`src/rtl/vend_controller.sv`:
```
// Vending machine sequencer: keypad selection, price/stock check, coin credit,
// dispense, and greedy change/refund one coin per cycle.
module vend_controller #(
  parameter int unsigned TIMEOUT_CYCLES = 100000000,
  parameter logic [39:0] INIT_INV       = 40'hFF_FFFF_FFFF
) (
  input  logic        clk,
  input  logic        rst_n,
  input  logic        key_valid,
  input  logic [3:0]  key_digit,
  input  logic        key_cancel,
  input  logic        coin_valid,
  input  logic [1:0]  coin_type,
  input  logic        restock,
  input  logic [10:0] price_in,
  output logic [3:0]  sel1,
  output logic [3:0]  sel2,
  output logic [3:0]  sel3,
  output logic [39:0] inventory,
  output logic [10:0] credit,
  output logic        coin_reject,
  output logic        dispense_valid,
  output logic [5:0]  dispense_idx,
  output logic        change_valid,
  output logic [1:0]  change_coin,
  output logic        err_valid,
  output logic [1:0]  err_code
);

  localparam int unsigned CNT_W = (TIMEOUT_CYCLES > 2) ? $clog2(TIMEOUT_CYCLES) : 1;
  localparam logic [CNT_W-1:0] TO_LAST = CNT_W'(TIMEOUT_CYCLES - 1);

  typedef enum logic [2:0] {
    S_IDLE, S_KEY2, S_KEY3, S_LOOKUP, S_PAY, S_VEND, S_CHANGE
  } state_t;

  state_t           state, state_n;
  logic [3:0]       sel1_n, sel2_n, sel3_n;
  logic [39:0]      inv_n;
  logic [10:0]      credit_n;
  logic [9:0]       price, price_n;
  logic [CNT_W-1:0] tcnt, tcnt_n;
  logic             rej_n, disp_n, chg_n, err_n;
  logic [5:0]       idx_n, slot_idx;
  logic [1:0]       coin_n, code_n;
  logic [10:0]      coin_val;
  logic             timeout, abort, timed_state;

  // sel1 is always 1 on this machine, so only (sel2, sel3) pick the slot
  always_comb begin
    case (sel2)
      4'd4:    slot_idx = 6'd20 + {2'b00, sel3};
      4'd6:    slot_idx = 6'd35 + {2'b00, sel3};
      default: slot_idx = ({2'b00, sel2} * 6'd5) + {3'b000, sel3[3:1]};
    endcase
  end

  always_comb begin
    case (coin_type)
      2'b00:   coin_val = 11'd5;
      2'b01:   coin_val = 11'd10;
      2'b10:   coin_val = 11'd25;
      default: coin_val = 11'd100;
    endcase
  end

  assign timed_state = (state == S_KEY2) || (state == S_KEY3) || (state == S_PAY);
  assign timeout     = timed_state && (tcnt == TO_LAST);
  assign abort       = key_cancel || timeout;

  always_comb begin
    state_n  = state;
    sel1_n   = sel1;
    sel2_n   = sel2;
    sel3_n   = sel3;
    inv_n    = inventory;
    credit_n = credit;
    price_n  = price;
    rej_n    = 1'b0;
    disp_n   = 1'b0;
    chg_n    = 1'b0;
    err_n    = 1'b0;
    idx_n    = dispense_idx;
    coin_n   = change_coin;
    code_n   = err_code;

    if (coin_valid && state != S_PAY) rej_n = 1'b1;

    case (state)
      S_IDLE: begin
        if (key_valid) begin
          sel1_n  = key_digit;
          state_n = S_KEY2;
        end
        if (restock) inv_n = INIT_INV;
      end
      S_KEY2: begin
        if (abort) begin
          err_n = 1'b1; code_n = 2'b11; state_n = S_CHANGE;
        end else if (key_valid) begin
          sel2_n = key_digit; state_n = S_KEY3;
        end
      end
      S_KEY3: begin
        if (abort) begin
          err_n = 1'b1; code_n = 2'b11; state_n = S_CHANGE;
        end else if (key_valid) begin
          sel3_n = key_digit; state_n = S_LOOKUP;
        end
      end
      S_LOOKUP: begin
        if (price_in[9:0] == 10'd0) begin
          err_n = 1'b1; code_n = 2'b01; state_n = S_IDLE;
        end else if (!price_in[10]) begin
          err_n = 1'b1; code_n = 2'b10; state_n = S_IDLE;
        end else begin
          price_n = price_in[9:0]; state_n = S_PAY;
        end
      end
      S_PAY: begin
        // a coin landing with a cancel is still credited, then refunded in CHANGE
        if (coin_valid) credit_n = credit + coin_val;
        if (abort) begin
          err_n = 1'b1; code_n = 2'b11; state_n = S_CHANGE;
        end else if (credit >= {1'b0, price}) begin
          state_n = S_VEND;
        end
      end
      S_VEND: begin
        disp_n   = 1'b1;
        idx_n    = slot_idx;
        if (slot_idx < 6'd40) inv_n[slot_idx] = 1'b0;
        credit_n = credit - {1'b0, price};
        state_n  = S_CHANGE;
      end
      S_CHANGE: begin
        if (credit != 11'd0) begin
          chg_n = 1'b1;
          if (credit >= 11'd25) begin
            coin_n = 2'b10; credit_n = credit - 11'd25;
          end else if (credit >= 11'd10) begin
            coin_n = 2'b01; credit_n = credit - 11'd10;
          end else begin
            coin_n = 2'b00; credit_n = credit - 11'd5;
          end
        end else begin
          state_n = S_IDLE;
        end
      end
      default: state_n = S_IDLE;
    endcase

    if (state_n != state || key_valid || key_cancel || coin_valid || !timed_state)
      tcnt_n = '0;
    else
      tcnt_n = tcnt + 1'b1;
  end

  always_ff @(posedge clk or negedge rst_n) begin
    if (!rst_n) begin
      state          <= S_IDLE;
      sel1           <= '0;
      sel2           <= '0;
      sel3           <= '0;
      inventory      <= INIT_INV;
      credit         <= '0;
      price          <= '0;
      tcnt           <= '0;
      coin_reject    <= 1'b0;
      dispense_valid <= 1'b0;
      dispense_idx   <= '0;
      change_valid   <= 1'b0;
      change_coin    <= '0;
      err_valid      <= 1'b0;
      err_code       <= '0;
    end else begin
      state          <= state_n;
      sel1           <= sel1_n;
      sel2           <= sel2_n;
      sel3           <= sel3_n;
      inventory      <= inv_n;
      credit         <= credit_n;
      price          <= price_n;
      tcnt           <= tcnt_n;
      coin_reject    <= rej_n;
      dispense_valid <= disp_n;
      dispense_idx   <= idx_n;
      change_valid   <= chg_n;
      change_coin    <= coin_n;
      err_valid      <= err_n;
      err_code       <= code_n;
    end
  end

endmodule

```
`config.mk`:
```
export PLATFORM = ihp-sg13g2
export DESIGN_NAME = vend_controller
export DESIGN_NICKNAME = d
export VERILOG_FILES = /design/src/rtl/vend_controller.sv
export SDC_FILE = /design/constraint.sdc
export NUM_CORES = 1
export LEC_CHECK = 0
export ABC_CLOCK_PERIOD_IN_PS = 1900
export BUFFER_PORTS_ARGS = -buffer_cell sg13g2_buf_2
export CORE_MARGIN = 20
export CORE_UTILIZATION = 59
export DETAILED_ROUTE_END_ITERATION = 10
export HOLD_SLACK_MARGIN = 0.05
export PLACE_DENSITY_LB_ADDON = 0.12
export SLEW_MARGIN = 15
export SYNTH_ARGS = -nofsm -noshare
export SYNTH_HDL_FRONTEND = slang
export SYNTH_SLANG_ARGS = --single-unit
```
`constraint.sdc`:
```
create_clock -name clk -period 1.9 [get_ports clk]
set_input_delay 0.38 -clock clk [delete_from_list [all_inputs] [get_ports clk]]
set_output_delay 0.38 -clock clk [all_outputs]
set_load 0.03 [all_outputs]
```
# [After elaboration in Yosys (flattened, before gate mapping)]
# Index checks and enable logic that the tools add are counted.
[op_classes] add_sub_neg=9 n_mul=1 magnitude_cmp=6 n_eq_ne=19 muxes=38 n_bitwise=4 n_reduce_logical=27
[op_table] operator="$mux 40" n=2
[op_table] operator="$pmux 40 s2" n=1
[op_table] operator="$mux 11" n=4
[op_table] operator="$and 40x40->40" n=1
[op_table] operator="$not 40->40" n=1
[op_table] operator="$pmux 11 s3" n=1
[op_table] operator="$mux 3" n=10
[op_table] operator="$add 27x1->27 const B" n=1
[op_table] operator="$eq 27x27->1 const B" n=1
[op_table] operator="$mux 27" n=1
[op_table] operator="$pmux 3 s7" n=1
[op_table] operator="$pmux 7 s3" n=1
[op_table] operator="$reduce_and 3->1" n=6
[op_table] operator="$pmux 6 s2" n=1
[op_table] operator="$add 11x11->11" n=1
[op_table] operator="$ge 11x10->1" n=1
[op_table] operator="$ge 11x4->1 const B" n=1
[op_table] operator="$ge 11x5->1 const B" n=1
[op_table] operator="$reduce_bool 11->1" n=1
[op_table] operator="$sub 11x10->11" n=1
[op_table] operator="$sub 11x3->11 const B" n=1
[op_table] operator="$sub 11x4->11 const B" n=1
[op_table] operator="$sub 11x5->11 const B" n=1
[op_table] operator="$logic_not 10->1" n=1
[op_table] operator="other kinds (32)" n=62
[word_totals] reg_bits=117 input_bits=23 output_inout_bits=77 elab_cells=119

# [Logic depth before layout (Yosys ltp)]
# Gate-level depths: netlist (run 1).
[logic_depth] word_depth=13 mapped_depth=12

# [Least setup slack after synthesis (run 1)]
# OpenSTA, ideal clock, no wires.
[synth_path] kind="input -> register" startpoint="input coin_type[0]" endpoint="register credit[10]" arrival_ps=1551 required_ps=1774 path_slack_ps=223 stages=10 path_buffers=2 path_cell_list="buf_1 -> a21o_1 -> a221oi_1 -> or2_1 -> a221oi_1 -> buf_1 -> nand4_1 -> mux2_1 -> and3_1 -> o21ai_1"
[synth_via] elab_chain_cells=5
[synth_lines] item="from (decl)" line_no="13" text="input logic [1:0] coin_type,"
[synth_lines] item="$eq 2x2->1 (tied with other cells)" line_no="59" text="case (coin_type)"
[synth_lines] item="$pmux 7 s3 (*)" line_no="59"
[synth_lines] item="$add 11x11->11 (*)" line_no="122" text="if (coin_valid) credit_n = credit + coin_val;"
[synth_lines] item="$mux 11 (*)" line_no="122"
[synth_lines] item="$pmux 11 s3 (*)" line_no="89" text="case (state)"
[synth_lines] item="to (signal assigned)" line_no="182" text="credit <= credit_n;"
[synth_lines] item="to (decl)" line_no="20" text="output logic [10:0] credit,"
# Mark *: on every way between the ends. The rest lies on a longest branch, timed or not. The select of a mux whose other input is x is not followed.
# A chain may end at the register's enable or synchronous reset.

# [Worst setup path after layout (run 1)]
[layout_path] startpoint="register credit[2]" endpoint="register credit[9]"
[layout_via] elab_chain_cells=5
[layout_lines] item="$sub 11x3->11 (tied with other cells)" line_no="144" text="coin_n = 2'b00; credit_n = credit - 11'd5;"
[layout_lines] item="$mux 11" line_no="141" text="end else if (credit >= 11'd10) begin"
[layout_lines] item="$mux 11" line_no="139" text="if (credit >= 11'd25) begin"
[layout_lines] item="$mux 11" line_no="137" text="if (credit != 11'd0) begin"
[layout_lines] item="$pmux 11 s3" line_no="89"
# Several ways; a longest one is shown, not always the timed one. The select of a mux whose other input is x is not followed.

==> run_results.csv, run 1 <==
group,metric,value,unit
drt,wl_per_cell,26.3,µm
status,violations,"fanout limit",
drt,viasPerCell,6.34,
timing,slew_viol_final,0,
setup_path,crit_start,"credit[2]",
timing,maxSlewHeadroom,0.809,
power,combPwrFrac,0.338,
final_layout,final_core_util,0.711,
power,p_leak,512,nW
place,dp_cells,1018,
cts,ctsHoldBuffers,0,
cts,root_buffer,"buf_8",
setup_path,timing.rr.start,"credit[2]",
final_layout,multi_input_area,0.00636,mm²
power,switching_share,0.319,
logic_synthesis,ys_warn_count,1,
setup_path,critPathKind,"reg -> reg",
global_routing,grt_pass1_vias,6808,
power,power_frac_clock,0.291,
logic_synthesis,avgSynthCellArea,15.1,µm²
setup_path,critPathArrivalTime,2.03,ns
die,num_rows,39,
power,p_per_area,765,mW/mm²
power,power.switching,0.00386,W
die,start_util,0.606,
timing,max_freq,555,MHz
final_layout,fillerInstances,1047,
place,gp_congestion,0.552,
die,die-area,0.0365,mm²
place,portBuffers,99,
global_routing,grt-ovfl-total,0,
logic_synthesis,synthDistinctLibCells,41,
setup_path,cp-start-kind,"flop",
global_routing,grt_max_degree,17,
timing,fin_skew,0.0108,ns
logic_synthesis,synth_top_area_cell,"dfrbpq_1",
setup_path,end_kind,"flop",
logic_synthesis,synthFlopType,"dfrbpq_1",
global_routing,grt_pass1_wl,45300,µm
final_layout,layout.nets,1103,
timing,setup_viol,0,
logic_synthesis,netlist_area,0.0135,mm²
timing,setup_tns,0,ns
die,die_w,191,µm
final_layout,layout_common_cells,"dfrbpq_1, nand2_1, buf_2, buf_1, o21ai_1",
logic_synthesis,syn-num-nets,917,
drt,wirelength,28600,µm
die,pin_count,100,
timing,worstMarginPinSlew,0.478,ns
logic_synthesis,synthTopCellsByArea,"dfrbpq_1, o21ai_1, nand2_1, nor2_1, mux2_1",
status,status,"complete, but fails checks",
setup_path,path_max_fanout,8,
die,die_h,191,µm
die,fp.coreArea,0.0222,mm²
power,power.internal,0.00822,W
logic_synthesis,synth_cells,894,
logic_synthesis,synth.top_cell.area_share,0.426,
final_layout,register_area,0.00573,mm²
final_layout,layout-drive-gt1-share,0.173,
setup_path,critPathRequiredTime,2.13,ns
final_layout,diodes,0,
cts,cts.clk_slew.worst_paths,0.02,ns
drt,vias,6905,
power,power_frac_seq,0.371,
final_layout,stdcell_count,1089,
final_layout,layout_commonest_cell,"dfrbpq_1",
cts,cts_buffer_depth,3,
global_routing,antenna_found_initial,0,
logic_synthesis,ys_seq_area_frac,0.426,
place,dpl.hpwl,21900,µm
timing,hold_viol,0,
logic_synthesis,ys_seq_elements,117,
drt,drc_errors,0,
timing,drv_fanout,1,
hold_path,hp-start,"price_in[0]",
final_layout,area_growth,17.2,%
cts,cts.sinks,117,
hold_path,hold_class,"in -> reg",
die,nWellTaps,0,
drt,drt_iter0_drc,412,
cts,cts_buffers,49,
timing,rsz0062_at_grt,"false",
global_routing,track_usage,0.106,
cts,cts_tree,"built",
drt,drt_first_pass_iters,6,
timing,final.period_utilization,0.949,
job,maxCapViolCount,0,
power,irDropWorstVdd,0.0235,V
drt,antenna_left,0,
timing,period_minus_slack,1.80,ns
cts,htreeDepth,5,
cts,clkLatencyLatePin,0.37,ns
## logic make-up (layout without fill, tap and decap cells)
kind of cell           count (synthesis)  count (layout)  synth area share
AND/OR/NAND/NOR                      375             375             0.247
AO/OA/AOI/OAI                        179             179             0.135
buffers and inverters                147             342             0.103
flip-flops                           117             117             0.426
XOR/XNOR                              48              48            0.0517
multiplexers                          28              28            0.0379
## through the flow
stage,hold slack [ns],setup slack (ns),power (W),instance area [µm²]
final,0.188,0.0977,0.0121,15800
after global routing,0.180,0.00204,0.0126,15800
after CTS,0.167,0.0676,0.0120,15700
after detailed placement,0.277,0.0481,0.00847,14100
after global placement,0.273,0.156,0.00835,14100
after floorplan,0.262,0.223,0.00750,13500
## state kept, by name (all words and copies together) (netlist names), 2 cells and up
name,count
inventory,40
tcnt,27
credit,11
price,10
dispense_idx,6
sel1,4
sel2,4
sel3,4
state,3
change_coin,2
err_code,2
## power groups by stage
stage                     sequential, W  clock, W  combinational, W
after detailed placement        0.00450         0           0.00398
after CTS                       0.00448   0.00354           0.00402
final                           0.00448   0.00351           0.00408
after floorplan                 0.00455         0           0.00295
after global routing            0.00454   0.00367           0.00444
after global placement          0.00447         0           0.00387
## worst max-delay path, cell delays in order (launching register included)
cell and delay (ns):
dfrbpq_1 0.25, buf_1 0.20, nand3_1 0.14, a21oi_1 0.14, a22oi_1 0.09, a221oi_1 0.27
buf_1 0.18, and3_1 0.16, a21o_1 0.12, a22oi_1 0.07, o21ai_1 0.05
## area by class of cell
| type | count | share of cell area |
|---|---|---|
| Clock buffer | 49 | 0.0953 |
| Inverter | 76 | 0.0264 |
| Sequential cell | 117 | 0.363 |
| Clock inverter | 11 | 0.00379 |
| Timing Repair Buffer | 206 | 0.109 |
| Multi-Input combinational cell | 630 | 0.403 |
## routing by layer
layer	global-route usage	wire length, µm	vias up
Metal1	-	-	3475
Metal2	0.280	15400	3195
Metal3	0.157	12100	231
Metal4	0	1140	4
Metal5	0	33	-
## synth_stat cells (17+ instances only)
master	instances
buf_1	28
nand2_1	109
and2_1	23
xor2_1	17
nand3_1	25
xnor2_1	31
a21oi_1	38
nand4_1	18
nor2_1	83
nor3_1	17
mux2_1	27
dfrbpq_1	117
inv_1	74
a221oi_1	18
a21o_1	17
o21ai_1	90
buf_2	17
## final timing paths
path | to | slack [ns] | cells after the start
max | credit[9] | 0.1 | 10
min | price[0] | 0.19 | 3
max reg2reg | credit[9] | 0.1 | 10
min reg2reg | inventory[20] | 0.28 | 2
max in group asynchronous | inventory[37] | 1.09 | 3
min in group asynchronous | tcnt[12] | 0.35 | 2
## what timing repair did
action                     in CTS  in global routing
setup endpoints to repair       0                 40
resized for setup               0                  4
setup buffers                   0                 11
Power figures use the tool's default switching activity.
==> inputs of run 2 (changes only) <==
Settings changed: ABC_AREA set to 1, CORE_UTILIZATION 59 to 58.
==> run_results.csv, run 2 <==
group,metric,value,unit
logic_synthesis,netlist_area,0.0120,mm²
status,status,"complete, but fails checks",
timing,setup_tns,0,ns
hold_path,hold_class,"in -> reg",
logic_synthesis,synth_most_common_cell,"nand2_1",
drt,drt_first_pass_iters,5,
cts,root_buffer,"buf_8",
final_layout,diodes,0,
power,power.internal,0.00858,W
timing,fin_skew,0.00849,ns
timing,period_minus_slack,1.83,ns
timing,hold_viol,0,
drt,viasPerCell,5.94,
drt,wirelength,26900,µm
timing,rsz0062_at_grt,"true",
logic_synthesis,ys_seq_elements,117,
logic_synthesis,muxShareOfSynthArea,0.00605,
logic_synthesis,synth_comb_area_leader,"simple AND/OR/NAND/NOR gates",
logic_synthesis,synth-compound-area-share,0.118,
setup_path,critPathArrivalTime,2.07,ns
logic_synthesis,synth.top_cell.area_share,0.477,
status,violations,"fanout limit",
final_layout,layout_commonest_cell,"inv_1",
logic_synthesis,ys_warn_count,1,
final_layout,layout-drive-gt1-share,0.211,
die,fp.coreArea,0.0201,mm²
final_layout,fillerInstances,935,
final_layout,multi_input_area,0.00549,mm²
power,p_per_area,846,mW/mm²
global_routing,grt_pass1_vias,6488,
logic_synthesis,yosys.area_share.simple,0.274,
place,dpl.hpwl,19900,µm
final_layout,top_regs,"inventory x40, tcnt x27, credit x11",
setup_path,path_max_fanout,8,
setup_path,cp-start-kind,"flop",
timing,worstMarginPinSlew,0.288,ns
final_layout,area_growth,27.9,%
timing,maxSlewHeadroom,0.885,
logic_synthesis,ys_top_cells_by_count,"nand2_1, inv_1, dfrbpq_1",
die,die-area,0.0338,mm²
logic_synthesis,synth_top_area_cell,"dfrbpq_1",
final_layout,register_area,0.00574,mm²
power,combPwrFrac,0.364,
logic_synthesis,syn-num-nets,893,
die,die_h,184,µm
timing,setup_viol,0,
cts,cts.clk_slew.worst_paths,0.02,ns
place,portBuffers,99,
die,num_rows,37,
final_layout,top_register,"inventory",
logic_synthesis,avgSynthCellArea,13.8,µm²
timing,slew_viol_final,0,
logic_synthesis,synth-xor-area-share,0.0447,
global_routing,grt-ovfl-total,0,
setup_path,critPathRequiredTime,2.14,ns
drt,vias,6595,
drt,wl_per_cell,24.2,µm
cts,clkLatencyLatePin,0.36,ns
timing,drv_fanout,1,
cts,cts_buffers,49,
global_routing,grt_pass1_wl,41400,µm
cts,ctsHoldBuffers,0,
setup_path,end_kind,"flop",
final_layout,layout_common_cells,"inv_1, nand2_1, dfrbpq_1, buf_2, buf_1",
cts,cts_tree,"built",
logic_synthesis,synthDistinctLibCells,29,
power,power.switching,0.00440,W
place,place_ws,-0.109,ns
logic_synthesis,synthFlopType,"dfrbpq_1",
power,power_frac_seq,0.366,
die,die_w,184,µm
timing,worst_slack,0.0651,ns
global_routing,antenna_found_initial,0,
die,nWellTaps,0,
power,switching_share,0.339,
timing,max_freq,545,MHz
power,p_leak,393,nW
logic_synthesis,synth_cells,870,
drt,drc_errors,0,
logic_synthesis,synthTopCellsByArea,"dfrbpq_1, nand2_1, inv_1, a21oi_1, nor2_1",
power,power_frac_clock,0.270,
die,pin_count,100,
cts,cts_buffer_depth,3,
cts,cts.sinks,117,
place,gp_congestion,0.543,
job,maxCapViolCount,0,
die,start_util,0.598,
timing,final.period_utilization,0.966,
global_routing,grt_max_degree,17,
setup_path,critPathKind,"reg -> reg",
logic_synthesis,ys_seq_area_frac,0.477,
global_routing,track_usage,0.105,
final_layout,final_core_util,0.765,
final_layout,layout.nets,1124,
final_layout,largest_reg_flops,40,
drt,drt_iter0_drc,318,
power,irDropWorstVdd,0.0150,V
cts,htreeDepth,5,
drt,antenna_left,0,
## run 2: area by class of cell
class	instances	share of cell area
Clock inverter	11	0.00390
Sequential cell	117	0.374
Timing Repair Buffer	209	0.118
Inverter	134	0.0485
Clock buffer	49	0.0980
Multi-Input combinational cell	590	0.358
## run 2: routing by layer
| layer | wire length, µm | vias to the layer above | track usage |
|---|---|---|---|
| Metal1 | - | 3351 | - |
| Metal2 | 14700 | 3016 | 0.274 |
| Metal3 | 11100 | 226 | 0.157 |
| Metal4 | 1070 | 2 | 0.00228 |
| Metal5 | 2 | - | 0 |
## run 2: logic make-up after synthesis
| logic type | count (synthesis) |
|---|---|
| AND/OR/NAND/NOR | 399 |
| XOR/XNOR | 37 |
| buffers and inverters | 163 |
| AO/OA/AOI/OAI | 150 |
| multiplexers | 4 |
| flip-flops | 117 |
## run 2: path summary, 6_finish.rpt
| check | startpoint | endpoint | slack, ns | cells after the start |
|---|---|---|---|---|
| max | sel2[1] | inventory[27] | 0.07 | 15 |
| min | price_in[1] | price[1] | 0.20 | 3 |
| max reg2reg | sel2[1] | inventory[27] | 0.07 | 15 |
| min reg2reg | sel1[3] | sel1[3] | 0.29 | 2 |
| max in group asynchronous | rst_n | inventory[13] | 1.02 | 4 |
| min in group asynchronous | rst_n | price[0] | 0.31 | 1 |
## run 2: repair_timing
| action | CTS | global route |
|---|---|---|
| hold endpoints to repair | 0 | 0 |
| pin swaps | 3 | 20 |
| setup endpoints to repair | 44 | 75 |
| gates resized for setup | 5 | 64 |
| setup buffers | 3 | 15 |
## run 2: worst max-delay path: stages, from the launching register on
cell and delay, ns:
dfrbpq_2 0.20, xnor2_1 0.12, xor2_1 0.17, xnor2_1 0.13, nand2_1 0.09, nand2_1 0.05, nand2b_1 0.10, nand2_2 0.05
nand3b_1 0.08, nand2_1 0.06, nand2b_2 0.08, a22oi_1 0.12, buf_4 0.15, and2_2 0.16, nand2_2 0.08, a21oi_2 0.07
## run 2: stage by stage
step	hold slack (ns)	cells	total power, W	cell area, µm²
finish	0.197	1110	0.0130	15400
global route	0.182	1110	0.0136	15400
CTS	0.181	1095	0.0127	15000
detailed placement	0.292	1032	0.00911	13400
global placement	0.279	1032	0.00897	13400
floorplan	0.289	870	0.00766	12000
## run 2: power groups by stage
stage                     clock [W]  combinational, W  sequential, W
after floorplan                   0           0.00273        0.00493
after global placement            0           0.00425        0.00472
after detailed placement          0           0.00437        0.00474
after CTS                   0.00351           0.00448        0.00473
after global routing        0.00365           0.00518        0.00480
final                       0.00350           0.00473        0.00475
==> inputs of run 3 (changes only) <==
Settings changed: CORE_ASPECT_RATIO set to 1.4.
==> run_results.csv, run 3 (same netlist as run 2, synthesis figures left out) <==
group,metric,value,unit
global_routing,grt_pass1_wl,40600,µm
drt,vias,6816,
power,switching_share,0.340,
die,num_rows,44,
cts,htreeDepth,5,
place,dpl.hpwl,19600,µm
power,power.switching,0.00448,W
final_layout,area_growth,29.9,%
drt,wirelength,27000,µm
place,portBuffers,99,
timing,maxSlewHeadroom,0.876,
final_layout,largest_reg_flops,40,
global_routing,antenna_found_initial,0,
global_routing,grt_max_degree,17,
timing,slew_viol_final,0,
timing,worstMarginPinSlew,0.311,ns
die,die_h,210,µm
setup_path,slowest_delay,0.21,ns
die,start_util,0.597,
die,nWellTaps,0,
status,violations,"fanout limit",
final_layout,layout-drive-gt1-share,0.219,
setup_path,timing.rr.start,"sel2[1]",
drt,viasPerCell,6.04,
power,p_per_area,844,mW/mm²
power,combPwrFrac,0.371,
job,maxCapViolCount,0,
setup_path,path_cells,"xnor2_1 -> xor2_1 -> xnor2_1 -> nand2_2 -> nand2_2 -> nand2b_1 -> nand2_2 -> nand3b_1 -> nand2_1 -> nand2b_2 -> a22oi_1 -> buf_4 -> buf_8 -> nand3_1 -> a21oi_2",
setup_path,critPathArrivalTime,2.09,ns
final_layout,layout_common_cells,"inv_1, nand2_1, buf_1, dfrbpq_1, buf_2",
power,power_frac_seq,0.361,
cts,ctsHoldBuffers,0,
power,p_leak,399,nW
timing,final.period_utilization,0.977,
setup_path,cp_slowest_cell,"dfrbpq_2",
status,status,"complete, but fails checks",
timing,setup_viol,0,
cts,cts_buffer_depth,3,
timing,period_minus_slack,1.86,ns
place,gp_congestion,0.556,
final_layout,layout_commonest_cell,"inv_1",
timing,max_freq,539,MHz
timing,hold_viol,0,
setup_path,end_kind,"flop",
final_layout,top_regs,"inventory x40, tcnt x27, credit x11",
setup_path,critPathTopFamily,"simple AND/OR/NAND/NOR gates",
hold_path,hp-start,"price_in[1]",
drt,wl_per_cell,23.9,µm
hold_path,hold_class,"in -> reg",
final_layout,fillerInstances,865,
place,dp_cells,1030,
die,die_w,162,µm
die,fp.coreArea,0.0201,mm²
die,die-area,0.0340,mm²
drt,drt_iter0_drc,476,
final_layout,stdcell_count,1129,
power,irDropWorstVdd,0.0152,V
final_layout,register_area,0.00575,mm²
timing,hold_ws,0.192,ns
cts,clkLatencyLatePin,0.37,ns
timing,setup_tns,0,ns
global_routing,grt-ovfl-total,0,
final_layout,top_register,"inventory",
place,postPlaceCellArea,0.0133,mm²
setup_path,crit_start,"sel2[1]",
global_routing,grt_pass1_vias,6342,
cts,root_buffer,"buf_8",
power,power,0.0132,W
cts,cts.clk_slew.worst_paths,0.02,ns
setup_path,cp-start-kind,"flop",
final_layout,layout.nets,1143,
power,power.internal,0.00869,W
timing,fin_skew,0.00854,ns
setup_path,path_max_fanout,7,
cts,cts_tree,"built",
drt,antenna_left,0,
final_layout,multi_input_area,0.00553,mm²
setup_path,path_buf_inv,2,
cts,cts_buffers,49,
setup_path,critPathRequiredTime,2.13,ns
final_layout,diodes,0,
drt,drc_errors,0,
die,pin_count,100,
power,power_frac_clock,0.267,
timing,rsz0062_at_grt,"true",
cts,cts.sinks,117,
final_layout,stdcell_area,0.0156,mm²
timing,drv_fanout,1,
drt,drt_first_pass_iters,5,
setup_path,crit_top_cell,"nand2_2",
global_routing,track_usage,0.102,
setup_path,critPathKind,"reg -> reg",
-- run 3: cell count changes in the layout (fill, tap and decap cells not counted), sizes merged --
cell	change
buf	+19
-- run 3: repair_timing --
action	CTS	global route
gates resized for setup	4	87
pin swaps	4	27
endpoints found under the setup margin	49	73
setup buffers	4	37
-- run 3: area by class of cell --
class,instances,area share
clock inverters,11,0.00384
flip-flops and latches,117,0.369
repair buffers,228,0.129
multi-input cells,590,0.354
inverters,134,0.0478
clock buffers,49,0.0965
-- run 3: tightest hold or removal path, stage by stage --
cell     delay, ns
buf_2         0.06
nand2_1       0.04
o21ai_1       0.04
-- run 3: metrics by stage --
step	setup slack, ns	util
after detailed placement	-0.0318	0.663
after CTS	-0.00425	0.744
after floorplan	0.0147	-
after global routing	-0.105	0.775
final	0.0443	0.775
after global placement	0.0268	0.663
-- run 3: path summary, 6_finish.rpt --
path                                 end  slack [ns]  cells after the start
min reg2reg                      sel1[3]        0.29                      2
min                             price[1]        0.19                      3
min in group asynchronous       tcnt[14]        0.25                      1
max reg2reg                inventory[26]        0.04                     15
max in group asynchronous  inventory[15]        1.09                      4
max                        inventory[26]        0.04                     15
-- run 3: power groups by stage --
stage	sequential (W)	combinational (W)	clock, W
2_1_floorplan	0.00493	0.00273	0
3_3_place_gp	0.00473	0.00426	0
3_5_place_dp	0.00476	0.00435	0
6_report	0.00476	0.00489	0.00352
4_1_cts	0.00474	0.00445	0.00353
5_1_grt	0.00481	0.00536	0.00368
-- run 3: layer usage --
layer / vias to the layer above / track usage / wire, µm
Metal4: 8 / 0.00291 / 1650
Metal3: 327 / 0.145 / 10700
Metal2: 3075 / 0.276 / 14600
Metal1: 3406 / - / -
Metal5: - / 0 / 38
